**src/rtl/sersub_pkg.sv**
```systemverilog
// Shared types and sizing helpers for the bit-serial subtractor controller.
package sersub_pkg;

    typedef enum logic [1:0] {
        IDLE  = 2'd0,
        SHIFT = 2'd1,
        DONE  = 2'd2
    } state_t;

    localparam int SERSUB_WIDTH = 8;

    // Counter must index 0..w-1; a 1-bit floor keeps degenerate widths legal.
    function automatic int cnt_width(input int w);
        return (w <= 2) ? 1 : $clog2(w);
    endfunction

endpackage

```
**src/rtl/fs_cell.sv**
```systemverilog
// One-bit full subtractor: computes a - b - c, producing difference and borrow.
module fs_cell (
    input  logic a,
    input  logic b,
    input  logic c,
    output logic diff,
    output logic borrow
);

    assign diff   = a ^ b ^ c;
    assign borrow = (~a & b) | (~a & c) | (b & c);

endmodule

```
**src/rtl/serial_subtractor_ctrl.sv**
```systemverilog
// Bit-serial WIDTH-bit subtractor (a - b - bin) built around one fs_cell.
// Optional signed-overflow flag is enabled by defining SERSUB_OVF_EN.
module serial_subtractor_ctrl
    import sersub_pkg::*;
#(
    parameter int WIDTH = SERSUB_WIDTH
) (
    input  logic             clk,
    input  logic             rst,
    input  logic             start,
    input  logic [WIDTH-1:0] a,
    input  logic [WIDTH-1:0] b,
    input  logic             bin,
    output logic             busy,
    output logic             done,
    output logic [WIDTH-1:0] diff,
    output logic             bout,
    output logic             ovf
);

    localparam int            CW   = cnt_width(WIDTH);
    localparam logic [CW-1:0] LAST = CW'(WIDTH - 1);

    state_t           state, state_nxt;
    logic [WIDTH-1:0] a_sr, b_sr, res_sr, res_nxt, diff_r;
    logic [CW-1:0]    cnt;
    logic             brw, bout_r;
    logic             d, nb;
    logic             last_bit;

    fs_cell u_cell (
        .a      (a_sr[0]),
        .b      (b_sr[0]),
        .c      (brw),
        .diff   (d),
        .borrow (nb)
    );

    assign last_bit = (state == SHIFT) && (cnt == LAST);
    assign res_nxt  = {d, {(WIDTH-1){1'b0}}} | (res_sr >> 1);

    // Handshake: start is accepted only in IDLE; busy marks the WIDTH SHIFT
    // cycles; done pulses for exactly one cycle while diff/bout/ovf are new.
    always_ff @(posedge clk) begin
        if (rst) state <= IDLE;
        else     state <= state_nxt;
    end

    always_comb begin
        state_nxt = state;
        busy      = 1'b0;
        done      = 1'b0;
        case (state)
            IDLE:  if (start) state_nxt = SHIFT;
            SHIFT: begin
                busy = 1'b1;
                if (cnt == LAST) state_nxt = DONE;
            end
            DONE: begin
                done      = 1'b1;
                state_nxt = IDLE;
            end
            default: state_nxt = IDLE;
        endcase
    end

    always_ff @(posedge clk) begin
        if (rst) begin
            a_sr   <= '0;
            b_sr   <= '0;
            res_sr <= '0;
            diff_r <= '0;
            cnt    <= '0;
            brw    <= 1'b0;
            bout_r <= 1'b0;
        end else begin
            case (state)
                IDLE: if (start) begin
                    a_sr   <= a;
                    b_sr   <= b;
                    brw    <= bin;
                    cnt    <= '0;
                    res_sr <= '0;
                end
                SHIFT: begin
                    a_sr   <= a_sr >> 1;
                    b_sr   <= b_sr >> 1;
                    res_sr <= res_nxt;
                    brw    <= nb;
                    if (cnt != LAST) cnt <= cnt + CW'(1);
                    // Publish on the last shift so the result is visible during DONE.
                    if (last_bit) begin
                        diff_r <= res_nxt;
                        bout_r <= nb;
                    end
                end
                default: ;
            endcase
        end
    end

    assign diff = diff_r;
    assign bout = bout_r;

`ifdef SERSUB_OVF_EN
    logic a_msb, b_msb, ovf_r;

    always_ff @(posedge clk) begin
        if (rst) begin
            a_msb <= 1'b0;
            b_msb <= 1'b0;
            ovf_r <= 1'b0;
        end else if (state == IDLE && start) begin
            a_msb <= a[WIDTH-1];
            b_msb <= b[WIDTH-1];
        end else if (last_bit) begin
            // d on the last shift is the result MSB.
            ovf_r <= (a_msb ^ b_msb) & (d ^ a_msb);
        end
    end

    assign ovf = ovf_r;
`else
    assign ovf = 1'b0;
`endif

endmodule
```
**config.mk**
```make
export PLATFORM = asap7
export DESIGN_NAME = serial_subtractor_ctrl
export DESIGN_NICKNAME = d
export VERILOG_FILES = /design/src/rtl/sersub_pkg.sv /design/src/rtl/fs_cell.sv /design/src/rtl/serial_subtractor_ctrl.sv
export SDC_FILE = /design/constraint.sdc
export NUM_CORES = 1
export LEC_CHECK = 0
export BUFFER_PORTS_ARGS = -buffer_cell BUFx3_ASAP7_75t_R
export CORE_MARGIN = 1
export CORE_UTILIZATION = 33
export CORNER = TC
export CTS_BUF_LIST = BUFx8_ASAP7_75t_R
export CTS_CLUSTER_SIZE = 8
export DETAILED_ROUTE_END_ITERATION = 10
export GPL_ROUTABILITY_DRIVEN = 0
export GPL_TIMING_DRIVEN = 0
export SYNTH_ARGS = -nofsm -noshare
export SYNTH_HDL_FRONTEND = slang
export SYNTH_SLANG_ARGS = --single-unit
```
**constraint.sdc**
```tcl
# times in ps, capacitances in fF
create_clock -name clk -period 370 [get_ports clk]
set_input_delay 111 -clock clk [delete_from_list [all_inputs] [get_ports clk]]
set_output_delay 111 -clock clk [all_outputs]
set_load 1 [all_outputs]
```
### Word level (Yosys, flattened, before mapping)

Cells that the tools add are included.
W data, S select, Z words.

* add/sub/neg operators: 1
* eq/ne operators: 7
* mux-type cells: 16
* bitwise gates (word level): 9
* reduce and logical (&&, ||, !) cells: 7

Operators by type and width (count)
* $pmux W8 S2: 3
* $mux W8: 3
* $or A8 B7 Y8: 1
* $mux W3: 2
* $pmux W3 S2: 1
* $reduce_and A2 Y1: 3
* $mux W2: 2
* $ne A2 B1 Y1 const B: 2
* $pmux W2 S2: 1
* $add A3 B1 Y3 const B: 1
* $and A1 B1 Y1: 3
* $eq A3 B3 Y1 const B: 1
* $mux W1: 3
* $ne A3 B3 Y1 const B: 1
* $reduce_and A3 Y1: 1
* $eq A2 B1 Y1 const B: 1
* $eq A2 B2 Y1 const B: 1
* $logic_not A2 Y1: 1
* $ne A2 B2 Y1 const B: 1
* $or A1 B1 Y1: 2
* $pmux W1 S2: 1
* $reduce_bool A2 Y1: 1
* $xor A1 B1 Y1: 2
* $logic_and A1 B1 Y1: 1
* $not A1 Y1: 1

* flip-flop bits (word level): 39
* input port bits: 20
* output and inout port bits: 12
* logic and storage cells: 48

### Logic depth before layout (Yosys ltp)

Gate-level depths: netlist (run 1).

* word-level depth: 5
* gate-level depth with buffers: 6

### By module

A second synthesis (run 1) with hierarchy kept.

* cells, all modules: 178
* area total of the unflattened synthesis: 25.296 um^2

Modules (own cells, without submodules)
* serial_subtractor_ctrl: times used 1, cells each 175, area each 24.946 um^2, sequential area each 11.081 um^2
* fs_cell: times used 1, cells each 3, area each 0.350 um^2, sequential area each 0.000 um^2

### Worst setup path after synthesis (run 1)

Ideal clock, no wire load.

* path type: reg-to-output
* start: reg state[0]
* end: out busy
* arrival time: 163.2 ps
* required time: 259.0 ps
* slack: 95.8 ps
* cell stages (with the launch flop): 5
* path buffers: 1
* cells stage by stage: DFFHQNx1 INVx2 NAND2x1 BUFx2 INVx1

* longest elaborated chain between the ends: 2

Ends and longest elaborated chain
* from (decl): RTL line serial_subtractor_ctrl.sv:24 `state_t state, state_nxt;`
* from (signal assigned): RTL line serial_subtractor_ctrl.sv:46 `else state <= state_nxt;`
* $eq A2 B1 Y1: RTL line serial_subtractor_ctrl.sv:53 `case (state)`
* $mux W1: RTL line serial_subtractor_ctrl.sv:53
* to (decl): RTL line serial_subtractor_ctrl.sv:14 `output logic busy,`

No other way between the ends.

### Worst setup path in the final report (run 1)

Same ends and word-level chain as after synthesis.

==> results of run 1 <==
==> report_power, final <==
group | total (µW) | switching [µW] | internal, µW
registers | 133 | 4.37 | 129
clock network | 97.3 | 41.1 | 56.2
logic | 34.1 | 17.8 | 16.2
==> Yosys cell counts (2+ instances only) <==
cell | n | area share, %
DFFHQNx1 | 38 | 44
NAND2x1 | 26 | 9.1
INVx1 | 25 | 4.4
OA21x2 | 17 | 7.0
AOI221x1 | 14 | 11
OA211x2 | 12 | 5.6
BUFx2 | 9 | 2.6
OAI22x1 | 7 | 4.1
OR3x1 | 4 | 1.4
AND2x2 | 3 | 1.1
AND3x1 | 3 | 1.1
AO22x1 | 2 | 1.1
BUFx3 | 2 | 0.70
OAI21x1 | 2 | 0.93
==> worst max-delay path, stage by stage, from the launching register on <==
cell      delay, ps
DFFHQNx1         70
INVx2            22
NAND2x1          26
BUFx2            44
INVx1            14
BUFx3            20
==> through the flow <==
stage | utilization (%) | power, µW
final | 42.1 | 265
after global routing | 42.1 | 272
after CTS | 42.1 | 266
after detailed placement | 40.5 | 171
after global placement | 40.5 | 171
after floorplan | - | 163
==> cells by family after synthesis <==
group           share of synthesized area (%)
compound gates                           31.1
fa+ha+maj                               0.818
buf+inv                                  9.58
flops                                    44.4
other cells                             0.175
simple gates                             13.9
==> flip-flops by register name, indices dropped and copies added (netlist names) <==
register  cells
cnt           3
b_sr          8
state         2
res_sr        7
bout          1
a_sr          8
brw           1
diff          8
==> final timing paths <==
| path | to | cells after the start | slack, ps | start |
|---|---|---|---|---|
| worst max-delay path | busy | 5 | 12 | state[0] |
| worst min-delay path | res_sr[1] | 1 | 55 | res_sr[1] |
| worst max register to register | brw | 5 | 137 | state[0] |
| worst min register to register | res_sr[1] | 1 | 55 | res_sr[1] |
==> cells in the final DEF, fill, tap and decap left out, drive strengths merged, types with 2 or more instances in the layout <==
cell,n
DFFHQN,38
AOI221,14
NAND2,27
OA211,12
OAI21,2
AND3,3
OA21,17
AND2,3
INV,28
AO22,2
OR3,4
OAI22,7
BUF,48
==> routing by layer <==
metal	up-vias	GRT usage (%)	part of all wire (%)
M7	-	0	0
M6	0	0	0
M5	0	3.19	6.9
M4	30	1.51	4.5
M3	50	9.29	44
M2	859	10.5	44
M1	663	-	-
==> area by class of cell <==
cell class                      instances  area, µm²
Clock inverter                          2      0.102
Inverter                               26       1.15
Buffer                                 13       1.24
Tie cell                                1     0.0437
Multi-Input combinational cell         96       11.4
Tap cell                               62       1.81
Timing Repair Buffer                   29       2.54
Sequential cell                        38       11.1
Fill cell                             397       41.9
Clock buffer                            6       1.05
==> impl_metrics.json, run 1 <==
{
  "status": "finished, final reports clean",
  "dpl_cell_area_um2": 29.3,
  "via_count": 1602,
  "cellPowerDensity_mw_per_mm2": 8690,
  "rows": 31,
  "layout-drive-gt1-share_pct": 39.8,
  "syn_area_um2": 25.0,
  "holdWs_ps": 54.7,
  "critical_path.max_fanout": 10,
  "dieArea_um2": 114,
  "ant_nets": 0,
  "worstSetupPathType": "reg2out",
  "cts.sinks": 38,
  "avgSynthCellArea_um2": 0.143,
  "clk_pin_slew_ps": 15,
  "root_buffer": "BUFx8",
  "rsz0062_at_grt": "no",
  "cts_buffers": 5,
  "endpoint_kind": "primary output",
  "dr.pass1.iters": 2,
  "post-cts-setup-buffers": 0,
  "tns_ps": 0,
  "slew_headroom_pct": 71.1,
  "syn_inst": 174,
  "grt_first_pass_wirelength_um": 709,
  "fin_cells": 273,
  "post_cts_resized": 0,
  "syn_to_final_growth_pct": 22.0,
  "die_w_um": 10.7,
  "cts_max_level": 2,
  "slew_violations": 0,
  "synth-seq-cells": 38,
  "timing.critical_path.arrival_ps": 247,
  "hpwlAfterDp_um": 309,
  "ys_types": 24,
  "grt-ovfl-total": 0,
  "antenna_cells": 0,
  "viasPerCell": 5.87,
  "drc": 0,
  "grt_usage_pct": 4.98,
  "wl_per_cell_um": 1.55,
  "pre_cts_ws_ps": 62.4,
  "core-area_um2": 72.3,
  "grt_max_degree": 12,
  "cts_tree": "done",
  "layout_min_cycle_time_ps": 358,
  "ctsHoldBuffers": 0,
  "fin_skew_ps": 2.01,
  "placed_cells": 265,
  "wl_um": 422,
  "die_h_um": 10.7,
  "port_buffers": 29,
  "first_iter_violations": 16,
  "ys_seq_area_share_pct": 44.4,
  "grt_pass1_vias": 1626,
  "wl_m3_um": 186,
  "io_pins": 32,
  "cts_buffer_depth": 2,
  "power.leakage_uw": 0.0260,
  "max-vdd-ir-drop_uv": 2250,
  "nNetsFinal": 231,
  "fmax_mhz": 2800,
  "hp-class": "reg2reg",
  "wl_m4_um": 19,
  "clkLatencyLatePin_ps": 47,
  "worstMarginPinSlew_ps": 92.3,
  "worst_setup_path_start_kind": "flip-flop",
  "ys_warn_count": 1,
  "m2_length_um": 185,
  "finalSetupViolCount": 0,
  "cap_violations": 0,
  "ys_async_sr_fraction_pct": 0,
  "syn-num-nets": 195,
  "post-route-period-util_pct": 96.7,
  "synth-main-ff-cell": "DFFHQNx1",
  "crit_required_ps": 259,
  "final_area_um2": 30.5,
  "hold_violations": 0,
  "start_util_pct": 34.5,
  "setup_ws_ps": 12.3
}
Note: power is estimated with default switching activity, not from simulation.
==> run 2: changes to the inputs <==
- RECOVER_POWER: unset -> 100
==> run 2 against run 1 <==
Effect of this change:
- sequential share of layout area is 0.57 points higher
- sequential power hardly changed
- non-clock buffer count stayed put
- core utilization is 0.65 points lower
- total power is 0.17% lower
- critical endpoint unchanged
- largest cell class unchanged
- register-to-register slack worse by 32 ps
- first-iteration DRC count is 19% lower
==> impl_metrics.json, run 2 (synthesized netlist as in run 1, its figures left out) <==
{
  "antenna_cells": 0,
  "wl_m3_um": 189,
  "core-area_um2": 72.3,
  "m2_length_um": 185,
  "crit_required_ps": 259,
  "root_buffer": "BUFx8",
  "nNetsFinal": 231,
  "clkLatencyLatePin_ps": 47,
  "slew_headroom_pct": 70.3,
  "port_buffers": 29,
  "worstSetupPathType": "reg2out",
  "tns_ps": 0,
  "final_area_um2": 30.0,
  "grt_first_pass_wirelength_um": 709,
  "start_util_pct": 34.5,
  "dpl_cell_area_um2": 29.3,
  "cts_tree": "done",
  "timing.rr.start": "cnt[0]",
  "fin_skew_ps": 1.99,
  "max_stage_delay_ps": 70,
  "final_cell_mix": "38 x DFFHQNx1, 27 x NAND2x1, 26 x INVx1, 21 x BUFx3, 21 x BUFx2",
  "area.sequential_um2": 11.1,
  "ant_nets": 0,
  "cp-startpoint": "state[0]",
  "die_w_um": 10.7,
  "syn_to_final_growth_pct": 20.2,
  "rows": 31,
  "max-vdd-ir-drop_uv": 2240,
  "worstMarginPinSlew_ps": 94.9,
  "grt_max_degree": 12,
  "io_pins": 32,
  "layout-drive-gt1-share_pct": 39.3,
  "power.leakage_uw": 0.0243,
  "timing.critical_path.arrival_ps": 247,
  "cts_max_level": 2,
  "drc": 0,
  "crit_chain": "INVx2 -> NAND2x1 -> BUFx2 -> INVx1 -> BUFx3",
  "endpoint_kind": "primary output",
  "fmax_mhz": 2800,
  "wl_per_cell_um": 1.56,
  "hold_violations": 0,
  "cts.sinks": 38,
  "hpwlAfterDp_um": 309,
  "grt_pass1_vias": 1626,
  "post-route-period-util_pct": 96.7,
  "wl_um": 426,
  "clk_pin_slew_ps": 15,
  "first_iter_violations": 13,
  "p_total_uw": 264,
  "holdWs_ps": 54.5,
  "layout_commonest_cell": "DFFHQNx1",
  "layout_min_cycle_time_ps": 358,
  "hp-class": "reg2reg",
  "grt_usage_pct": 4.98,
  "multi_input_area_um2": 11.4,
  "holdCritStartpoint": "res_sr[1]",
  "cts_buffer_depth": 2,
  "post_cts_resized": 0,
  "fillers": 400,
  "viasPerCell": 5.88,
  "critical_path.max_fanout": 10,
  "via_count": 1605,
  "cts_buffers": 5,
  "dieArea_um2": 114,
  "post-cts-setup-buffers": 0,
  "finalSetupViolCount": 0,
  "cellPowerDensity_mw_per_mm2": 8810,
  "dr.pass1.iters": 2,
  "wl_m4_um": 21,
  "ctsHoldBuffers": 0,
  "die_h_um": 10.7,
  "status": "finished, final reports clean",
  "slew_violations": 0,
  "cpMaxStageDelayCell": "DFFHQNx1",
  "rsz0062_at_grt": "no",
  "grt-ovfl-total": 0,
  "worst_setup_path_start_kind": "flip-flop",
  "cap_violations": 0
}
-- run 2: cell types whose count changed in the layout (fill, tap and decap cells not counted) --
cell     delta
BUFx2      +12
NAND2x1     +1
BUFx3      -10
BUFx12f     -1
NAND2x2     -1
BUFx6f      -1
-- run 2: area by class of cell --
cell class                      instances  share of cell area [%]
Buffer                                 13                    3.21
Clock buffer                            6                    3.50
Clock inverter                          2                   0.340
Inverter                               26                    3.84
Multi-Input combinational cell         96                    38.0
Sequential cell                        38                    36.9
Tap cell                               62                    6.03
Tie cell                                1                   0.146
Timing Repair Buffer                   29                    8.02
-- run 2: metal layers --
layer | global-route usage [%] | vias to the layer above | part of all wire, %
M1 | - | 663 | -
M2 | 10.5 | 855 | 43
M3 | 9.29 | 57 | 44
M4 | 1.51 | 30 | 4.9
M5 | 3.19 | 0 | 6.6
M6 | 0 | 0 | 0
M7 | 0 | - | 0
-- run 2: metrics by stage --
stage / setup slack [ps] / util [%] / cells
after floorplan: 95.8 / - / 174
final: 12.3 / 41.5 / 273
after CTS: 10.7 / 42.1 / 273
after global routing: 0.185 / 41.5 / 273
after detailed placement: 62.4 / 40.5 / 265
after global placement: 63.5 / 40.5 / 265
-- run 2: critical path: cells and delay by family, from the launching register on --
family | cells | cell delay (ps)
DFF | 1 | 70
buffers and inverters | 4 | 101
and+or+nand+nor | 1 | 26
-- run 2: report_power, final --
part | internal (µW) | leakage, µW | total (µW) | switching, µW
combinational | 16.1 | 0.0143 | 33.8 | 17.7
clock | 56.1 | 0.00151 | 97.1 | 41.0
sequential | 129 | 0.00847 | 133 | 4.37
total | 201 | 0.0243 | 264 | 63.0
-- run 2: final timing paths --
path	to	slack (ps)	cells after the start
worst max-delay path	busy	12	5
worst min-delay path	res_sr[1]	55	1
worst max register to register	diff[5]	105	5
worst min register to register	res_sr[1]	55	1
==> run 3: changes to the inputs <==
--- a/constraint.sdc
+++ b/constraint.sdc
@@ -4,2 +4,2 @@
 set_output_delay 111 -clock clk [all_outputs]
-set_load 1 [all_outputs]
+set_load 10 [all_outputs]
==> run 3 against run 2 <==
Effect of this change:
- design area increased by 0.29%
- sequential share of layout area decreased by 0.11 points
- clock-buffer cell count unchanged
- core utilization increased by 0.12 points
- first-iteration DRC count increased by 31%
- via count increased by 0.25%
- global-route usage unchanged
- cell count increased by 0.37%
- worst hold slack about the same
- clock power about the same
- die area unchanged
- critical path type unchanged
==> impl_metrics.json, run 3 (synthesized netlist as in run 1, its figures left out) <==
{
  "status": "finished, final reports clean",
  "p_sw_uw": 64.5,
  "cpMaxStageDelayCell": "DFFHQNx1",
  "layout_commonest_cell": "DFFHQNx1",
  "cts_tree": "done",
  "hp-class": "reg2reg",
  "grt_first_pass_wirelength_um": 709,
  "p_total_uw": 266,
  "cts.sinks": 38,
  "fmax_mhz": 2810,
  "grt-ovfl-total": 0,
  "tns_ps": 0,
  "start_util_pct": 34.5,
  "finalSetupViolCount": 0,
  "first_iter_violations": 17,
  "clkLatencyLatePin_ps": 47,
  "die_h_um": 10.7,
  "final_cell_mix": "38 x DFFHQNx1, 27 x NAND2x1, 26 x INVx1, 22 x BUFx3, 21 x BUFx2",
  "internal_power_uw": 201,
  "cpMostUsedCell": "BUFx3",
  "max_stage_delay_ps": 68,
  "cts_max_level": 2,
  "cellPowerDensity_mw_per_mm2": 8840,
  "via_count": 1609,
  "crit_chain": "INVx2 -> NAND2x1 -> BUFx3 -> INVx1 -> BUFx3",
  "max-vdd-ir-drop_uv": 2190,
  "wl_um": 426,
  "critical_path.max_fanout": 10,
  "grt_usage_pct": 4.98,
  "grt_max_degree": 12,
  "hpwlAfterDp_um": 309,
  "cap_violations": 0,
  "crit_required_ps": 259,
  "clk_pin_slew_ps": 15,
  "wl_m4_um": 21,
  "grt_pass1_vias": 1628,
  "viasPerCell": 5.87,
  "ant_nets": 0,
  "layout-drive-gt1-share_pct": 39.6,
  "worstMarginPinSlew_ps": 94.9,
  "syn_to_final_growth_pct": 20.5,
  "comb_power_share_pct": 13.4,
  "slew_violations": 0,
  "core-area_um2": 72.3,
  "rsz0062_at_grt": "no",
  "cp_top_family": "buffers and inverters",
  "drc": 0,
  "die_w_um": 10.7,
  "dieArea_um2": 114,
  "fin_util_pct": 41.6,
  "slew_headroom_pct": 70.3,
  "cts_buffers": 5,
  "nNetsFinal": 232,
  "antenna_cells": 0,
  "pwr-share-clk_pct": 36.5,
  "rows": 31,
  "port_buffers": 29,
  "root_buffer": "BUFx8",
  "cp_num_buf_inv": 4,
  "wl_per_cell_um": 1.55,
  "io_pins": 32,
  "timing.critical_path.arrival_ps": 245,
  "fin_skew_ps": 2.07,
  "worstSetupPathType": "reg2out",
  "post-route-period-util_pct": 96.3,
  "endpoint_kind": "primary output",
  "m2_length_um": 186,
  "dr.pass1.iters": 2,
  "layout_min_cycle_time_ps": 356,
  "hold_violations": 0,
  "swShare_pct": 24.2,
  "pwr-share-seq_pct": 50.1,
  "power.leakage_uw": 0.0244,
  "worst_setup_path_start_kind": "flip-flop",
  "wl_m3_um": 188,
  "cts_buffer_depth": 2
}
run 3: cell types whose count changed in the layout (fill, tap and decap cells not counted), sizes merged:
cell / before / now
BUF: 48 / 49
run 3: layout make-up:
class / instances / area, µm²
fillers: 405 / 42.2
multi-input cells: 96 / 11.4
flip-flops and latches: 38 / 11.1
repair buffers: 30 / 2.48
well taps: 62 / 1.81
inverters: 26 / 1.15
clock buffers: 6 / 1.05
plain buffers: 13 / 0.977
clock inverters: 2 / 0.102
tie cells: 1 / 0.0437
run 3: timing repair:
action                                  4_1_cts  5_1_grt
setup buffers                                 0        1
endpoints found under the setup margin        1        1
gates cloned                                  0        0
hold buffers                                  0        0
gates resized for setup                       1        0
run 3: path summary, 6_finish.rpt:
| kind | cells after the start | start | slack [ps] | to |
|---|---|---|---|---|
| hold reg to reg | 1 | res_sr[1] | 55 | res_sr[1] |
| setup / recovery | 5 | state[0] | 14 | busy |
| setup reg to reg | 5 | cnt[0] | 106 | diff[2] |
| hold / removal | 1 | res_sr[1] | 55 | res_sr[1] |
run 3: per-stage QoR:
| stage | instance area (µm²) | std cells | hold slack (ps) | worst slack [ps] |
|---|---|---|---|---|
| after floorplan | 25.0 | 174 | 51.2 | 60.9 |
| after global placement | 29.3 | 265 | 52.7 | 51.9 |
| after detailed placement | 29.3 | 265 | 53.5 | 50.8 |
| after CTS | 30.5 | 273 | 54.3 | 9.07 |
| after global routing | 30.1 | 274 | 56.0 | 2.19 |
| final | 30.1 | 274 | 54.5 | 13.6 |
run 3: power groups by stage:
stage	Sequential (µW)	Clock [µW]	Combinational [µW]
2_1_floorplan	136	0	27.7
3_3_place_gp	137	0	35.7
3_5_place_dp	137	0	35.9
4_1_cts	133	98.3	36.0
5_1_grt	133	102	37.8
6_report	133	97.1	35.6
run 3: routing by layer:
layer,global-route usage [%],share of wire [%],vias to the layer above
M6,0,0,0
M2,10.6,44,854
M4,1.51,4.9,30
M5,3.19,6.8,0
M7,0,0,-
M1,-,-,665
M3,9.26,44,60
